The PDK used here is ASAP7 with modified .lib files: the timing, capacitance and power values were changed, while the .lef, .gds and wire RC files are unchanged. All results below are for the modified .lib, and differ from what the original PDK gives.

File: config.mk
export PLATFORM = asap7
export DESIGN_NAME = wb_interconnect_n
export DESIGN_NICKNAME = d
export VERILOG_FILES = /design/src/rtl/wb_ic_pkg.sv /design/src/rtl/wb_ic_watchdog.sv /design/src/rtl/wb_interconnect_n.sv
export SDC_FILE = /design/constraint.sdc
export NUM_CORES = 1
export LEC_CHECK = 0
export BC_NLDM_LIB_FILES = /design/modified/asap7sc7p5t_AO_RVT_FF_nldm_211120.lib /design/modified/asap7sc7p5t_INVBUF_RVT_FF_nldm_220122.lib /design/modified/asap7sc7p5t_OA_RVT_FF_nldm_211120.lib /design/modified/asap7sc7p5t_SIMPLE_RVT_FF_nldm_211120.lib /design/modified/asap7sc7p5t_SEQ_RVT_FF_nldm_220123.lib
export BUFFER_PORTS_ARGS = -buffer_cell BUFx2_ASAP7_75t_R
export CORE_MARGIN = 2
export CORE_UTILIZATION = 35
export CORNER = BC
export DETAILED_ROUTE_END_ITERATION = 8
export PLACE_DENSITY = 0.71
export RECOVER_POWER = 100
export SETUP_SLACK_MARGIN = 15.0
export SLEW_MARGIN = 20
export SYNTH_ARGS = -nofsm -noshare
export SYNTH_HDL_FRONTEND = slang
export SYNTH_HIERARCHICAL = 1
export SYNTH_MINIMUM_KEEP_SIZE = 0
export SYNTH_SLANG_ARGS = --single-unit
File: constraint.sdc
# times in ps, capacitances in fF
create_clock -name clk -period 370 [get_ports clk]
set_clock_uncertainty 5 [all_clocks]
set_input_delay 18.5 -clock clk [delete_from_list [all_inputs] [get_ports clk]]
set_output_delay 18.5 -clock clk [all_outputs]
set_load 5 [all_outputs]
File: src/rtl/wb_ic_pkg.sv
// Shared definitions for the parametrised Wishbone interconnect.
package wb_ic_pkg;

    typedef enum logic [1:0] {
        ST_IDLE = 2'd0,
        ST_REQ  = 2'd1,
        ST_RESP = 2'd2,
        ST_ERR  = 2'd3
    } ic_state_t;

    localparam logic [7:0] ERR_DATA_DEF = 8'hEE;

    // Slave index assignments used by the board-level integration.
    localparam int SLV_LED     = 0;
    localparam int SLV_VIDEO   = 1;
    localparam int SLV_CHARRAM = 2;

endpackage

File: src/rtl/wb_ic_watchdog.sv
// Ack timeout watchdog: a down-counter reloaded while the interconnect is not
// waiting on a slave, and decremented while it is. The terminal count is
// reached on the TIMEOUT_CYC-th waiting cycle, where timeout is raised.
module wb_ic_watchdog #(
    parameter int TIMEOUT_CYC = 255
) (
    input  logic clk,
    input  logic rst,
    input  logic clear,
    input  logic enable,
    output logic timeout
);

    localparam int CNT_W = (TIMEOUT_CYC > 2) ? $clog2(TIMEOUT_CYC) : 1;
    localparam logic [CNT_W-1:0] LOAD_VAL = CNT_W'(TIMEOUT_CYC - 1);

    logic [CNT_W-1:0] cnt;

    // Reload on clear, count down while enabled, park at the terminal count.
    always_ff @(posedge clk) begin
        if (rst) begin
            cnt <= '0;
        end else if (clear) begin
            cnt <= LOAD_VAL;
        end else if (enable && (cnt != '0)) begin
            cnt <= cnt - 1'b1;
        end
    end

    assign timeout = enable && (cnt == '0);

endmodule

File: src/rtl/wb_interconnect_n.sv
// Single-master Wishbone classic interconnect with address decode to
// NUM_SLAVES ports, error termination for unmapped addresses, ack timeout
// watchdog, saturating error counter and last-error address capture.
//
// state | meaning
// ------+----------------------------------------------------------
// IDLE  | waiting for master cyc&stb; captures adr/dat/we and index
// REQ   | selected slave strobed, waiting for its ack or timeout
// RESP  | one-cycle master ack with latched slave data
// ERR   | one-cycle master ack+err with ERR_DATA, error logged
module wb_interconnect_n
    import wb_ic_pkg::*;
#(
    parameter int                NUM_SLAVES  = 4,
    parameter int                ADDR_W      = 8,
    parameter int                DATA_W      = 8,
    parameter int                SEL_W       = 4,
    parameter int                TIMEOUT_CYC = 255,
    parameter logic [DATA_W-1:0] ERR_DATA    = ERR_DATA_DEF
) (
    input  logic                         clk,
    input  logic                         rst,
    input  logic [ADDR_W-1:0]            wb_adr_i,
    input  logic [DATA_W-1:0]            wb_dat_i,
    output logic [DATA_W-1:0]            wb_dat_o,
    input  logic                         wb_cyc_i,
    input  logic                         wb_stb_i,
    input  logic                         wb_we_i,
    output logic                         wb_ack_o,
    output logic                         wb_err_o,
    output logic [NUM_SLAVES*ADDR_W-1:0] s_wb_adr_o,
    output logic [NUM_SLAVES*DATA_W-1:0] s_wb_dat_o,
    input  logic [NUM_SLAVES*DATA_W-1:0] s_wb_dat_i,
    output logic [NUM_SLAVES-1:0]        s_wb_cyc_o,
    output logic [NUM_SLAVES-1:0]        s_wb_stb_o,
    output logic [NUM_SLAVES-1:0]        s_wb_we_o,
    input  logic [NUM_SLAVES-1:0]        s_wb_ack_i,
    output logic [7:0]                   err_count_o,
    output logic [ADDR_W-1:0]            last_err_adr_o
);

    ic_state_t         state, state_nxt;
    logic [ADDR_W-1:0] adr_q;
    logic [DATA_W-1:0] dat_q;
    logic              we_q;
    logic [SEL_W-1:0]  idx_q;
    logic [SEL_W-1:0]  adr_idx;
    logic              adr_mapped;
    logic              sel_ack;
    logic [DATA_W-1:0] rd_mux;
    logic              timeout;

    assign adr_idx    = wb_adr_i[ADDR_W-1 -: SEL_W];
    assign adr_mapped = (32'(adr_idx) < 32'(NUM_SLAVES));

    wb_ic_watchdog #(
        .TIMEOUT_CYC (TIMEOUT_CYC)
    ) u_watchdog (
        .clk     (clk),
        .rst     (rst),
        .clear   (state != ST_REQ),
        .enable  (state == ST_REQ),
        .timeout (timeout)
    );

    // Ack and read data from the selected slave only; other acks are ignored.
    always_comb begin
        sel_ack = 1'b0;
        rd_mux  = '0;
        for (int i = 0; i < NUM_SLAVES; i++) begin
            if (idx_q == SEL_W'(i)) begin
                sel_ack = s_wb_ack_i[i];
                rd_mux  = s_wb_dat_i[i*DATA_W +: DATA_W];
            end
        end
    end

    // Per-slave fan-out: only the indexed slice is driven, and only in REQ.
    for (genvar i = 0; i < NUM_SLAVES; i++) begin : g_slv
        logic sel;
        assign sel = (state == ST_REQ) && (idx_q == SEL_W'(i));
        assign s_wb_cyc_o[i] = sel;
        assign s_wb_stb_o[i] = sel;
        assign s_wb_we_o[i]  = sel && we_q;
        assign s_wb_adr_o[i*ADDR_W +: ADDR_W] = sel ? adr_q : '0;
        assign s_wb_dat_o[i*DATA_W +: DATA_W] = sel ? dat_q : '0;
    end

    // Next-state decode; a dropped master cycle takes priority, then ack, then timeout.
    always_comb begin
        state_nxt = state;
        case (state)
            ST_IDLE: begin
                if (wb_cyc_i && wb_stb_i) begin
                    state_nxt = adr_mapped ? ST_REQ : ST_ERR;
                end
            end
            ST_REQ: begin
                if (!wb_cyc_i) begin
                    state_nxt = ST_IDLE;
                end else if (sel_ack) begin
                    state_nxt = ST_RESP;
                end else if (timeout) begin
                    state_nxt = ST_ERR;
                end
            end
            ST_RESP: state_nxt = ST_IDLE;
            ST_ERR:  state_nxt = ST_IDLE;
            default: state_nxt = ST_IDLE;
        endcase
    end

    assign wb_ack_o = (state == ST_RESP) || (state == ST_ERR);
    assign wb_err_o = (state == ST_ERR);

    // State register, request capture, read data hold and error logging.
    always_ff @(posedge clk) begin
        if (rst) begin
            state          <= ST_IDLE;
            adr_q          <= '0;
            dat_q          <= '0;
            we_q           <= 1'b0;
            idx_q          <= '0;
            wb_dat_o       <= '0;
            err_count_o    <= '0;
            last_err_adr_o <= '0;
        end else begin
            state <= state_nxt;
            if ((state == ST_IDLE) && wb_cyc_i && wb_stb_i) begin
                adr_q <= wb_adr_i;
                dat_q <= wb_dat_i;
                we_q  <= wb_we_i;
                idx_q <= adr_idx;
            end
            // Writes leave the read data untouched; errors always return ERR_DATA.
            if ((state == ST_REQ) && (state_nxt == ST_RESP) && !we_q) begin
                wb_dat_o <= rd_mux;
            end
            if (state_nxt == ST_ERR) begin
                wb_dat_o <= ERR_DATA;
            end
            if (state == ST_ERR) begin
                if (err_count_o != 8'hFF) begin
                    err_count_o <= err_count_o + 8'd1;
                end
                last_err_adr_o <= adr_q;
            end
        end
    end

endmodule

File: asap7_excerpts/config.mk
# From asap7/config.mk (excerpt)
# The design's config.mk overrides what is set with ?=.
export DONT_USE_CELLS          = *x1p*_ASAP7* *xp*_ASAP7*
export DONT_USE_CELLS          += SDF* ICG*
export MIN_ROUTING_LAYER       ?= M2
export MIN_CLK_ROUTING_LAYER   ?= M4
export MAX_ROUTING_LAYER       ?= M7
File: asap7_excerpts/tech.lef
# From asap7/lef/asap7_tech_1x_201209.lef (excerpt)
LAYER M1
  TYPE ROUTING ;
  DIRECTION VERTICAL ;
  PITCH 0.036 ;
  WIDTH 0.018 ;
END M1
LAYER M2
  TYPE ROUTING ;
  DIRECTION HORIZONTAL ;
  WIDTH 0.018 ;
  PITCH 0.045 0.036 ;
END M2
LAYER M3
  TYPE ROUTING ;
  DIRECTION VERTICAL ;
  PITCH 0.036 ;
  WIDTH 0.018 ;
END M3
LAYER M4
  TYPE ROUTING ;
  DIRECTION HORIZONTAL ;
  PITCH 0.048 ;
  WIDTH 0.024 ;
END M4
LAYER M5
  TYPE ROUTING ;
  DIRECTION VERTICAL ;
  PITCH 0.048 ;
  WIDTH 0.024 ;
END M5
LAYER M6
  TYPE ROUTING ;
  DIRECTION HORIZONTAL ;
  PITCH 0.064 ;
  WIDTH 0.032 ;
END M6
LAYER M7
  TYPE ROUTING ;
  DIRECTION VERTICAL ;
  PITCH 0.064 ;
  WIDTH 0.032 ;
  TYPE ROUTING ;
  DIRECTION VERTICAL ;
END M7
# From asap7/lef/asap7sc7p5t_28_R_1x_220121a.lef (excerpt)
SITE asap7sc7p5t
  CLASS CORE ;
  SIZE 0.054 BY 0.270 ;
END asap7sc7p5t
File: asap7_excerpts/setRC.tcl
# From asap7/setRC.tcl (excerpt)
# Resistance in kohm and capacitance in fF, per um of wire. Final timing uses extracted values instead.
set_layer_rc -layer M2 -resistance 4.62311E-02 -capacitance 1.84542E-01
set_layer_rc -layer M3 -resistance 3.63251E-02 -capacitance 1.53955E-01
set_layer_rc -layer M4 -resistance 2.03083E-02 -capacitance 1.89434E-01
set_layer_rc -layer M5 -resistance 1.93005E-02 -capacitance 1.71593E-01
set_layer_rc -layer M6 -resistance 1.18619E-02 -capacitance 1.76146E-01
set_layer_rc -layer M7 -resistance 1.25311E-02 -capacitance 1.47030E-01
set_wire_rc -signal -resistance 3.23151E-02 -capacitance 1.73323E-01
set_wire_rc -clock -resistance 5.13971E-02 -capacitance 1.44549E-01
File: asap7_excerpts/modified/cells.lib
/* modified .lib (not the original values) */
/* Excerpt of the modified library that the flow read. It holds, for a selection of cell families,
   the type with the most instances after synthesis of run 1. It also covers part of the worst setup
   path after layout of run 1. Some of that path's arcs have their delay table, with only the index
   points near the path's slews and loads. Further tables are examples, with their first few index
   points only. All files have the units and conditions of the first. Everything else is left out.
   */
/* /design/modified/asap7sc7p5t_AO_RVT_FF_nldm_211120.lib (modified) */
library (asap7sc7p5t_AO_RVT_FF_nldm_211120) {
  delay_model : table_lookup;
  capacitive_load_unit (1,ff);
  leakage_power_unit : "1pW";
  time_unit : "1ps";
  voltage_unit : "1V";
  nom_voltage : 0.77;
  lu_table_template (delay_template_7x7_x1) {
    variable_1 : input_net_transition;
    variable_2 : total_output_net_capacitance;
  }
  cell (AO32x1_ASAP7_75t_R) {
    area : 0.11664;
    leakage_power () {
      value : 57.545;
    }
    pin (Y) {
      direction : output;
      function : "(A1 * A2 * A3) + (B1 * B2)";
      timing () {
        related_pin : "A1";
        timing_sense : positive_unate;
        timing_type : combinational;
        cell_rise (delay_template_7x7_x1) {
          index_1 ("5, 10");
          index_2 ("0.72, 1.44");
          values ( \
            "19.7478, 22.8994", \
            "21.3424, 24.487" \
          );
        }
      }
    }
    pin (A1) {
      direction : input;
      capacitance : 0.444746;
    }
    pin (A2) {
      direction : input;
      capacitance : 0.37579;
    }
    pin (A3) {
      direction : input;
      capacitance : 0.413958;
    }
    pin (B1) {
      direction : input;
      capacitance : 0.388727;
    }
    pin (B2) {
      direction : input;
      capacitance : 0.354471;
    }
  }
}
/* /design/modified/asap7sc7p5t_INVBUF_RVT_FF_nldm_220122.lib (modified) */
library (asap7sc7p5t_INVBUF_RVT_FF_nldm_211120) {
  lu_table_template (delay_template_7x7_x1) {
    variable_1 : input_net_transition;
    variable_2 : total_output_net_capacitance;
  }
  cell (BUFx2_ASAP7_75t_R) {
    area : 0.0729;
    leakage_power () {
      value : 68.7131;
    }
    pin (Y) {
      direction : output;
      function : "A";
      timing () {
        related_pin : "A";
        timing_sense : positive_unate;
        timing_type : combinational;
        cell_fall (delay_template_7x7_x1) {
          index_1 ("40, 80");
          index_2 ("1.44, 2.88, 5.76");
          values ( \
            "34.8279, 38.4002, 44.3557", \
            "44.8918, 48.7432, 54.8627" \
          );
        }
      }
    }
    pin (A) {
      direction : input;
      capacitance : 0.709762;
    }
  }
  cell (INVx1_ASAP7_75t_R) {
    area : 0.04374;
    leakage_power () {
      value : 16.6343;
    }
    pin (Y) {
      direction : output;
      function : "!A";
      timing () {
        related_pin : "A";
        timing_sense : negative_unate;
        timing_type : combinational;
        cell_fall (delay_template_7x7_x1) {
          index_1 ("20, 40, 80, 160");
          index_2 ("1.44, 2.88");
          values ( \
            "11.7858, 16.6563", \
            "15.0994, 21.6854", \
            "19.169, 27.8644", \
            "23.9017, 35.569" \
          );
        }
      }
    }
    pin (A) {
      direction : input;
      capacitance : 0.765762;
    }
  }
}
/* /design/modified/asap7sc7p5t_OA_RVT_FF_nldm_211120.lib (modified) */
library (asap7sc7p5t_OA_RVT_FF_nldm_211120) {
  lu_table_template (delay_template_7x7_x1) {
    variable_1 : input_net_transition;
    variable_2 : total_output_net_capacitance;
  }
  power_lut_template (power_template_7x7_x1) {
    variable_1 : input_transition_time;
    variable_2 : total_output_net_capacitance;
  }
  cell (OA211x2_ASAP7_75t_R) {
    area : 0.11664;
    leakage_power () {
      value : 112.067;
    }
    pin (Y) {
      direction : output;
      function : "(A1 * B * C) + (A2 * B * C)";
      timing () {
        related_pin : "A1";
        timing_sense : positive_unate;
        timing_type : combinational;
        cell_rise (delay_template_7x7_x1) {
          index_1 ("5, 10, 20");
          index_2 ("1.44, 2.88, 5.76");
          values ( \
            "21.4885, 24.6903, 29.9784", \
            "23.0644, 26.1599, 31.4735", \
            "26.0984, 29.2691, 34.5627" \
          );
        }
      }
      internal_power () {
        related_pin : "C";
        when : "(!A1 * A2 * B)";
        rise_power (power_template_7x7_x1) {
          index_1 ("5, 10, 20");
          index_2 ("1.44, 2.88, 5.76");
          values ( \
            "0.275733, 0.282941, 0.294036", \
            "0.273176, 0.28014, 0.29133", \
            "0.270002, 0.275886, 0.279317" \
          );
        }
      }
    }
    pin (A1) {
      direction : input;
      capacitance : 0.633164;
    }
    pin (A2) {
      direction : input;
      capacitance : 0.66739;
    }
    pin (B) {
      direction : input;
      capacitance : 0.51131;
    }
    pin (C) {
      direction : input;
      capacitance : 0.523295;
    }
  }
}
/* /design/modified/asap7sc7p5t_SIMPLE_RVT_FF_nldm_211120.lib (modified) */
library (asap7sc7p5t_SIMPLE_RVT_FF_nldm_250407) {
  lu_table_template (delay_template_7x7) {
    variable_1 : input_net_transition;
    variable_2 : total_output_net_capacitance;
  }
  power_lut_template (power_template_7x7) {
    variable_1 : input_transition_time;
    variable_2 : total_output_net_capacitance;
  }
  cell (AND2x2_ASAP7_75t_R) {
    area : 0.08748;
    pin (Y) {
      direction : output;
      function : "(A * B)";
      timing () {
        related_pin : "A";
        timing_sense : positive_unate;
        timing_type : combinational;
        cell_fall (delay_template_7x7) {
          index_1 ("5, 10, 20");
          index_2 ("11.52, 23.04, 46.08");
          values ( \
            "23.681, 35.1604, 57.9621", \
            "25.1375, 36.6191, 59.3967", \
            "27.9806, 39.4749, 62.2767" \
          );
        }
      }
    }
    pin (A) {
      direction : input;
      capacitance : 0.475043;
    }
    pin (B) {
      direction : input;
      capacitance : 0.484689;
    }
  }
  cell (AND3x1_ASAP7_75t_R) {
    area : 0.08748;
    cell_leakage_power : 41.2687;
    leakage_power () {
      value : 41.2687;
    }
    pin (Y) {
      direction : output;
      function : "(A * B * C)";
    }
    pin (A) {
      direction : input;
      capacitance : 0.54879;
    }
    pin (B) {
      direction : input;
      capacitance : 0.514455;
    }
    pin (C) {
      direction : input;
      capacitance : 0.54215;
    }
  }
  cell (NAND2x1_ASAP7_75t_R) {
    area : 0.08748;
    cell_leakage_power : 47.4648;
    leakage_power () {
      value : 47.4648;
    }
    pin (Y) {
      direction : output;
      function : "(!A) + (!B)";
      timing () {
        related_pin : "A";
        timing_sense : negative_unate;
        timing_type : combinational;
        cell_rise (delay_template_7x7) {
          index_1 ("40, 80");
          index_2 ("5.76, 11.52, 23.04");
          values ( \
            "48.5605, 70.6672, 114.677", \
            "65.1286, 91.0368, 135.252" \
          );
        }
      }
    }
    pin (A) {
      direction : input;
      capacitance : 0.949502;
    }
    pin (B) {
      direction : input;
      capacitance : 0.950884;
    }
  }
  cell (NOR2x1_ASAP7_75t_R) {
    area : 0.08748;
    cell_leakage_power : 31.1936;
    leakage_power () {
      value : 31.1936;
    }
    pin (Y) {
      direction : output;
      function : "(!A * !B)";
      timing () {
        related_pin : "A";
        timing_sense : negative_unate;
        timing_type : combinational;
        cell_rise (delay_template_7x7) {
          index_1 ("5, 10");
          index_2 ("0.72, 1.44");
          values ( \
            "5.69748, 7.28375", \
            "6.72087, 8.35777" \
          );
        }
      }
      internal_power () {
        related_pin : "B";
        rise_power (power_template_7x7) {
          index_1 ("5, 10");
          index_2 ("0.72, 1.44");
          values ( \
            "0.792577, 0.810893", \
            "0.772212, 0.787402" \
          );
        }
      }
    }
    pin (A) {
      direction : input;
      capacitance : 0.882446;
    }
    pin (B) {
      direction : input;
      capacitance : 0.894394;
    }
  }
  cell (OR3x1_ASAP7_75t_R) {
    area : 0.08748;
    cell_leakage_power : 49.5086;
    leakage_power () {
      value : 49.5086;
    }
    pin (Y) {
      direction : output;
      function : "(A) + (B) + (C)";
      timing () {
        related_pin : "A";
        timing_sense : positive_unate;
        timing_type : combinational;
        cell_rise (delay_template_7x7) {
          index_1 ("5, 10");
          index_2 ("0.72, 1.44");
          values ( \
            "15.4776, 18.7025", \
            "17.6579, 20.8869" \
          );
        }
      }
    }
    pin (A) {
      direction : input;
      capacitance : 0.764823;
    }
    pin (B) {
      direction : input;
      capacitance : 0.717429;
    }
    pin (C) {
      direction : input;
      capacitance : 0.756134;
    }
  }
  cell (TIELOx1_ASAP7_75t_R) {
    area : 0.04374;
    cell_leakage_power : 0.973785;
    leakage_power () {
      value : 0.973785;
    }
    pin (L) {
      direction : output;
      function : "0";
    }
  }
  cell (XNOR2x1_ASAP7_75t_R) {
    area : 0.17496;
    cell_leakage_power : 101.752;
    leakage_power () {
      value : 101.752;
    }
    pin (Y) {
      direction : output;
      function : "(A * B) + (!A * !B)";
      timing () {
        related_pin : "A";
        timing_sense : non_unate;
        timing_type : combinational;
        cell_rise (delay_template_7x7) {
          index_1 ("5, 10, 20");
          index_2 ("0.72, 1.44, 2.88");
          values ( \
            "10.4529, 13.2459, 18.6131", \
            "12.664, 15.4044, 20.7672", \
            "16.1552, 19.5525, 25.2829" \
          );
        }
      }
    }
    pin (A) {
      direction : input;
      capacitance : 1.42904;
    }
    pin (B) {
      direction : input;
      capacitance : 1.44435;
    }
  }
}
/* /design/modified/asap7sc7p5t_SEQ_RVT_FF_nldm_220123.lib (modified) */
library (asap7sc7p5t_SEQ_RVT_FF_nldm_220123) {
  lu_table_template (delay_template_7x7) {
    variable_1 : input_net_transition;
    variable_2 : total_output_net_capacitance;
  }
  power_lut_template (passive_power_template_7x1) {
    variable_1 : input_transition_time;
  }
  cell (DFFHQNx1_ASAP7_75t_R) {
    area : 0.2916;
    leakage_power () {
      value : 88.9118;
    }
    pin (QN) {
      direction : output;
      function : "IQN";
      timing () {
        related_pin : "CLK";
        timing_sense : non_unate;
        timing_type : rising_edge;
        cell_rise (delay_template_7x7) {
          index_1 ("20, 40");
          index_2 ("2.88, 5.76");
          values ( \
            "42.937, 51.3257", \
            "46.3502, 54.7379" \
          );
        }
      }
    }
    pin (CLK) {
      direction : input;
      capacitance : 0.469809;
      internal_power () {
        when : "(!D * !QN)";
        fall_power (passive_power_template_7x1) {
          index_1 ("5, 10, 20");
          values ( \
            "0.788333, 0.78197, 0.776306" \
          );
        }
      }
    }
    pin (D) {
      direction : input;
      capacitance : 0.559215;
    }
    ff (IQN,IQNN) {
      clocked_on : "CLK";
      next_state : "!D";
    }
  }
}
The following results are with the modified .lib, not the original.
-- The excerpt's cells in the synthesized netlist of run 1
- instances and area (library cell ; count ; total area (sq um)):
    NOR2x1 ; 53 ; 4.636
    DFFHQNx1 ; 51 ; 14.872
    INVx1 ; 41 ; 1.793
    BUFx2 ; 37 ; 2.697
    OA211x2 ; 34 ; 3.966
    NAND2x1 ; 33 ; 2.887
    AND3x1 ; 15 ; 1.312
    AND2x2 ; 12 ; 1.050
    OR3x1 ; 8 ; 0.700
    AO32x1 ; 6 ; 0.700
    XNOR2x1 ; 5 ; 0.875
    TIELOx1 ; 1 ; 0.044
    types not in the excerpt (26) ; 73 ; 9.025
    total ; 369 ; 44.556

-- Cell delays on the worst setup path of the routed design of run 1
Extracted parasitics: loads include the wires, and delays are computed at the effective capacitance, not at the whole load.
- kind: register to output
- clock arrival at the launching flip-flop: 71.8 ps
- arc by arc (library cell ; arc ; transitions ; wire delay to the input (ps) ; input slew (ps) ; fanout ; load capacitance (fF) ; arc delay (ps)):
    DFFHQNx1 ; CLK->QN ; rise->rise ; 0.0 ; 33.7 ; 6 ; 5.05 ; 51.5
    INVx1 ; A->Y ; rise->fall ; 0.2 ; 36.1 ; 2 ; 1.46 ; 14.5
    AND2x2 ; A->Y ; fall->fall ; 0.1 ; 18.0 ; 20 ; 16.38 ; 31.2
    NAND2x1 ; A->Y ; fall->rise ; 1.5 ; 40.2 ; 13 ; 14.19 ; 79.1
    INVx1 ; A->Y ; rise->fall ; 3.0 ; 139.5 ; 3 ; 2.29 ; 29.1
    BUFx2 ; A->Y ; fall->fall ; 0.2 ; 41.9 ; 1 ; 5.76 ; 44.2
- arrival: 327.5 ps
- data required time: 346.5 ps
- slack: 19.0 ps

The following results are with the modified .lib, not the original.
==> results.md, run 1 <==
* Die Ht at 15.28 um
* Startpoint types: flip-flop
* Area growth from synthesis to final layout at 34.65%
* I/O pin cnt at 159
* Ant. Diodes at 0
* Cell area after synthesis at 44.56 um^2
* Hold EP: wb_dat_o[4]$_SDFFE_PP0P_
* DP HPWL at 1.082 mm
* Initial DRT Pass Iterations at 3
* Leakage Power at 26.20 nW
* H-tree levels at 2
* First-pass GRT wire length at 2.040 mm
* Critical path type: flip-flop to output port
* Worst skew pair latency at 72 ps
* Core area at 123.7 um^2
* Seq cells post-synth at 51
* Reg2Reg Launch Point: state[1]$_SDFF_PP0_
* Ys flop type: DFFHQNx1
* CTS tree: done
* DR WL M3 at 685 um
* DRC Markers at 0
* RSZ-0062 raised after global routing: yes
* Largest net degree at the start of global routing at 32
* Worst r2r dst: adr_q[5]$_SDFFE_PP0P_
* Root Driver: BUFx4
* Area of the multi-input gates at 24.89 um^2
* GPL Wtd Cong at 0.5743
* Pwr per Cell Area at 8359 nW/um^2
* Final TNS setup at 0 ps
* Clk sinks at 51
* Crit path largest cell delay at 79 ps
* Crit-path most repeated cell: INVx1
* Hold_sp: rst
* GRT Total Usage at 6.925%
* Final period utilization at 94.86%
* Vias at 4,081
* Crit Path Max Fanout at 20
* CTS Buffer Depth at 2
* Setup ws final at 19.00 ps
* Post-DRT Antenna Nets at 0
* Slew Limit Fails at 0
* Critical path required time at 347 ps
* Maximum clock rate at 2849 MHz
* # rows at 41
* Endpoints failing setup at 0
* Total gr overflow at 0
* DRT M2 WL at 438 um
* Sequential area share after synthesis at 33.38%
* WL/cell at 2.147 um
* Initial Utilization at 36.01%
* CTS Buf Count at 5
* Final WL at 1.357 mm
* Worst Path Arrival at 328 ps
* Die area at 233.5 um^2
* Status: finished clean
* Crit. End Element: output port
* Post-synth cell types at 38
* DR iter-0 viols at 92
* Slowest stage cell, crit path: NAND2x1
* Slew HR at 47.35%
* Peak VDD IR at 2.937 mV
* FILL cells at 654
* Post-layout min period at 351.0 ps
* M4 wire length at 128 um
* Die width at 15.28 um
* Hold path depth at 4
* Max layer used: M5
* Final #Nets at 606
* Ys Warns at 33
* R2R Setup Slk at 87 ps
* Vias per cell at 6.457
* Slew @ Worst Pin at 168.5 ps
* Min-Delay Path Class: input pin to flip-flop
* Worst-path clk slew at 34 ps
* Register Area at 14.87 um^2
* Post-place setup slack at 97.16 ps
* Vias in the first global route at 3,828
* R2R cell count at 5
* Port Buffers at 146
* Mean post-synth cell area at 0.1207 um^2
* CP Cell Sequence: INVx1 -> AND2x2 -> NAND2x1 -> INVx1 -> BUFx2
* Cells after synthesis at 369
* Async set-reset flop share out of synthesis at 0%
* Fin. Hold Viols at 0
* # Max-Cap Violations at 0
* Share of layout cells above drive strength 1 at 50.91%
[where the power goes]
part | total [mW] | switching [mW] | leakage, nW | internal [mW]
clock network | 0.122 | 0.0713 | 0.444 | 0.0504
registers | 0.252 | 0.0147 | 4.87 | 0.237
logic | 0.128 | 0.0590 | 20.9 | 0.0691
[Yosys cell counts (2+ instances only)]
cell type	count	area [um^2]
OR3x2	2	0.2041
AO22x1	4	0.5249
AND2x2	12	1.050
AND4x1	7	0.7144
AND3x1	15	1.312
AO221x1	4	0.5832
OR4x1	5	0.5103
INVx1	41	1.793
AO32x1	6	0.6998
AO21x1	5	0.4374
NOR2x1	53	4.636
BUFx2	37	2.697
AND4x2	2	0.2333
AOI21x1	3	0.3499
BUFx3	2	0.1750
OA211x2	34	3.966
OR2x2	3	0.2624
NOR3x1	2	0.3208
AO21x2	2	0.2041
OAI21x1	2	0.2333
AOI221x1	5	1.021
DFFHQNx1	51	14.87
AOI211x1	2	0.3499
XNOR2x1	5	0.8748
OR3x1	8	0.6998
OA21x2	13	1.327
NAND2x1	33	2.887
[final cells by class]
type,instances,area share [%]
multi-input combinational,236,41.48
tap,82,3.985
sequential,51,24.79
clock inverter,2,0.3159
timing repair buffer,201,24.45
tie,12,0.8748
inverter,42,3.062
clock buffer,6,1.045
[timing repair]
action / CTS / global route
endpoints found under the hold margin: 28 / 0
hold buffers: 53 / 0
resized for setup: 0 / 1
setup buffers: 0 / 0
setup endpoints to repair: 0 / 12
[cells by family (layout without fill, tap and decap cells)]
kind of cell | Yosys count | count (layout) | share of synthesized area [%]
DFF | 51 | 51 | 33.38
buffers and inverters | 81 | 251 | 10.60
other | 1 | 12 | 0.09817
and+or+nand+nor | 148 | 148 | 30.96
AOI/OAI and AO/OA | 82 | 82 | 22.61
xor gates and xnor gates | 6 | 6 | 2.356
[state kept, by name, summed over array words and instances, names as in the netlist]
| signal | cells |
|---|---|
| wb_dat_o | 8 |
| state | 2 |
| dat_q | 8 |
| we_q | 1 |
| last_err_adr_o | 8 |
| adr_q | 8 |
| u_watchdog/cnt | 8 |
| err_count_o | 8 |
[per-layer routing]
layer  track usage (%)  up-vias
M1                   -     1582
M2               12.71     2074
M3               14.81      307
M4               2.989      118
M5               3.232        0
M6                   0        0
M7                   0        -
[stage by stage]
stage	instances	hold slack, ps	cell area (um^2)	utilization (%)	total power [mW]
after floorplan	380	9.464	45.04	-	0.3459
after global placement	571	32.92	55.37	44.75	0.3685
after detailed placement	571	33.72	55.37	44.75	0.3694
after CTS	632	4.940	60.06	48.53	0.5027
after global routing	632	3.873	60.00	48.49	0.5163
final	632	6.996	60.00	48.49	0.5015
[worst max-delay path by stage]
stage,slack (ps),start,endpoint,cells after the start
detailed placement,97,state[0]$_SDFF_PP0_,s_wb_adr_o[28],5
floorplan,85,state[0]$_SDFF_PP0_,wb_dat_o[3]$_SDFFE_PP0P_,9
CTS,15,state[0]$_SDFF_PP0_,s_wb_adr_o[28],5
global placement,106,state[0]$_SDFF_PP0_,s_wb_cyc_o[3],5
finish,19,state[0]$_SDFF_PP0_,s_wb_adr_o[21],5
global route,8,state[0]$_SDFF_PP0_,s_wb_adr_o[21],5
[worst max-delay path, delay by kind of cell (launching register included)]
kind	cells	cell delay, ps
simple gates	2	110
buf+inv	3	88
flops	1	51
[cells in the final DEF (no fill, tap or decap), types with 10 or more instances in the layout]
cell type  instances
OA211x2           34
NAND2x1           32
NOR2x1            53
OR3x1             10
BUFx2            200
INVx1             42
DFFHQNx1          51
OA21x2            13
AND3x1            15
AND2x2            12
TIELOx1           12
Note: power is estimated with default switching activity, not from simulation.
==> inputs of run 2 (changes only) <==
--- a/config.mk
+++ b/config.mk
@@ -17,6 +17,4 @@
 export SLEW_MARGIN = 20
 export SYNTH_ARGS = -nofsm -noshare
 export SYNTH_HDL_FRONTEND = slang
-export SYNTH_HIERARCHICAL = 1
-export SYNTH_MINIMUM_KEEP_SIZE = 0
 export SYNTH_SLANG_ARGS = --single-unit
The following results are with the modified .lib, not the original.
==> run 2 against run 1 <==
  * Global-route usage is 0.51 points lower
  * Final area shrank 4.7%
  * Clock-buffer cell count rose by 1
  * Critical endpoint unchanged
  * Area after synthesis is 4.6% lower
  * Fmax up 2.7%
==> results.md, run 2 <==
* Placed inst area at 53.22 um^2
* Post-synth cell types at 32
* Final #Nets at 586
* DR WL M3 at 528 um
* Hold_sp: wb_adr_i[5]
* Hold path depth at 3
* Slew Limit Fails at 0
* Setup bufs post-CTS at 0
* Most frequent cell after synthesis: NOR2x1
* Ys Warns at 1
* Startpoint types: flip-flop
* FILL cells at 608
* Peak VDD IR at 2.270 mV
* Die Ht at 15.02 um
* R2R cell count at 6
* Most frequent cells after synthesis: NOR2x1, DFFHQNx1, BUFx2, INVx1, OA211x2
* Crit. End Element: output port
* Die area at 225.6 um^2
* Largest cells by area after synthesis: DFFHQNx1, NOR2x1, OA211x2, NAND2x1, BUFx2
* RSZ-0062 raised after global routing: no
* Fin. Hold Viols at 0
* CTS Buffer Depth at 2
* Worst skew pair latency at 69 ps
* Sequential area share after synthesis at 34.98%
* R2R Setup Slk at 94 ps
* # Max-Cap Violations at 0
* Total gr overflow at 0
* Crit Path Max Fanout at 14
* DRC Markers at 0
* Ant. Diodes at 0
* H-tree levels at 2
* Critical path type: flip-flop to output port
* Cells after synthesis at 357
* Area of the multi-input gates at 22.93 um^2
* Clk sinks at 51
* # rows at 40
* Synth top area share at 34.98%
* Maximum clock rate at 2927 MHz
* DR iter-0 viols at 94
* Largest net degree at the start of global routing at 38
* Endpoints failing setup at 0
* Worst Path Arrival at 318 ps
* Share of layout cells above drive strength 1 at 49.91%
* Core area at 118.4 um^2
* WL/cell at 2.072 um
* Mean post-synth cell area at 0.1191 um^2
* Async set-reset flop share out of synthesis at 0%
* Worst-path clk slew at 30 ps
* First-pass GRT wire length at 1.899 mm
* Final TNS setup at 0 ps
* Post-layout min period at 341.6 ps
* Seq cells post-synth at 51
* Register Area at 14.87 um^2
* Root Driver: BUFx4
* Min-Delay Path Class: input pin to flip-flop
* Critical path required time at 347 ps
* Die width at 15.02 um
* Post-route design area at 57.18 um^2
* Ys flop type: DFFHQNx1
* Reg2Reg Launch Point: idx_q[0]$_SDFFE_PP0P_
* Hold EP: idx_q[1]$_SDFFE_PP0P_
* Initial Utilization at 35.91%
* GPL Wtd Cong at 0.5634
* Pwr per Cell Area at 8503 nW/um^2
* Slew HR at 39.38%
* Vias per cell at 6.230
* Most common cell after layout, fill and taps aside: BUFx2
* Worst r2r dst: wb_dat_o[1]$_SDFFE_PP0P_
* DP HPWL at 1.010 mm
* Initial DRT Pass Iterations at 4
* DRT M2 WL at 475 um
* GRT Total Usage at 6.415%
* Setup ws final at 28.38 ps
* Most frequent cells in the layout: BUFx2, NOR2x1, DFFHQNx1, INVx1, OA211x2
* Final period utilization at 92.33%
* Post-place setup slack at 100.8 ps
* I/O pin cnt at 159
* Slew @ Worst Pin at 194.0 ps
* Area growth from synthesis to final layout at 34.50%
* CTS tree: done
* Vias in the first global route at 3,566
* Vias at 3,794
* Leakage Power at 24.92 nW
* Final WL at 1.262 mm
* CTS Buf Count at 5
* Status: finished clean
* M4 wire length at 163 um
* Port Buffers at 146
* Cell taking the most area after synthesis: DFFHQNx1
* Post-DRT Antenna Nets at 0
* Cell area after synthesis at 42.52 um^2
-- run 2: cell type report --
cell class              instances  share of cell area [%]
clock buffers                   7                   1.300
flip-flops and latches         51                   26.01
inverters                      39                   2.983
tie cells                      12                  0.9179
multi-input cells             227                   40.11
repair buffers                193                   24.60
well taps                      80                   4.080
-- run 2: kinds of logic after synthesis --
logic type,after synthesis,synth area share [%]
simple gates,139,29.70
compound gates,83,22.60
buf+inv,78,10.70
flops,51,34.98
xor+xnor,5,1.920
other cells,1,0.1029
-- run 2: worst max path at each step --
stage / from / to / slack, ps / cells after the start
finish: idx_q[3]$_SDFFE_PP0P_ / s_wb_adr_o[21] / 28 / 5
global route: idx_q[0]$_SDFFE_PP0P_ / s_wb_adr_o[12] / 13 / 5
CTS: idx_q[0]$_SDFFE_PP0P_ / s_wb_cyc_o[1] / 25 / 5
detailed placement: idx_q[0]$_SDFFE_PP0P_ / s_wb_cyc_o[1] / 101 / 5
global placement: idx_q[0]$_SDFFE_PP0P_ / s_wb_cyc_o[1] / 109 / 5
floorplan: state[0]$_SDFF_PP0_ / err_count_o[5]$_SDFFE_PP0P_ / 122 / 5
-- run 2: repair_timing --
item | 4_1_cts | 5_1_grt
endpoints found under the hold margin | 30 | 1
setup endpoints to repair | 0 | 6
hold buffers | 45 | 1
resized for setup | 0 | 2
-- run 2: critical path, stage by stage, from the launching register on --
cell and delay, ps:
DFFHQNx1 49, AND2x2 25, AND3x1 25, NAND2x1 74, INVx1 29, BUFx2 44
-- run 2: layer usage --
| metal | global-route usage, % | vias to the layer above | share of wire (%) |
|---|---|---|---|
| M7 | 0.1761 | - | 0.32 |
| M6 | 0 | 2 | 0 |
| M5 | 2.556 | 2 | 7.1 |
| M4 | 3.447 | 81 | 13 |
| M3 | 11.74 | 280 | 42 |
| M2 | 13.75 | 1925 | 38 |
| M1 | - | 1504 | - |
-- run 2: through the flow --
| step | instances | hold slack [ps] | utilization [%] | total power, mW |
|---|---|---|---|---|
| 2_1_floorplan | 368 | 27.35 | - | 0.3414 |
| 3_3_place_gp | 556 | 40.82 | 44.95 | 0.3631 |
| 3_5_place_dp | 556 | 41.22 | 44.95 | 0.3643 |
| 4_1_cts | 608 | 0.4562 | 48.35 | 0.4866 |
| 5_1_grt | 609 | 0.2866 | 48.30 | 0.4987 |
| 6_report | 609 | 2.028 | 48.30 | 0.4862 |
-- run 2: where the power goes --
part           internal [mW]  switching, mW  leakage, nW
Sequential             0.237         0.0145         4.87
Clock                 0.0530         0.0617        0.447
Combinational         0.0658         0.0542         19.6
Total                  0.356          0.130         24.9
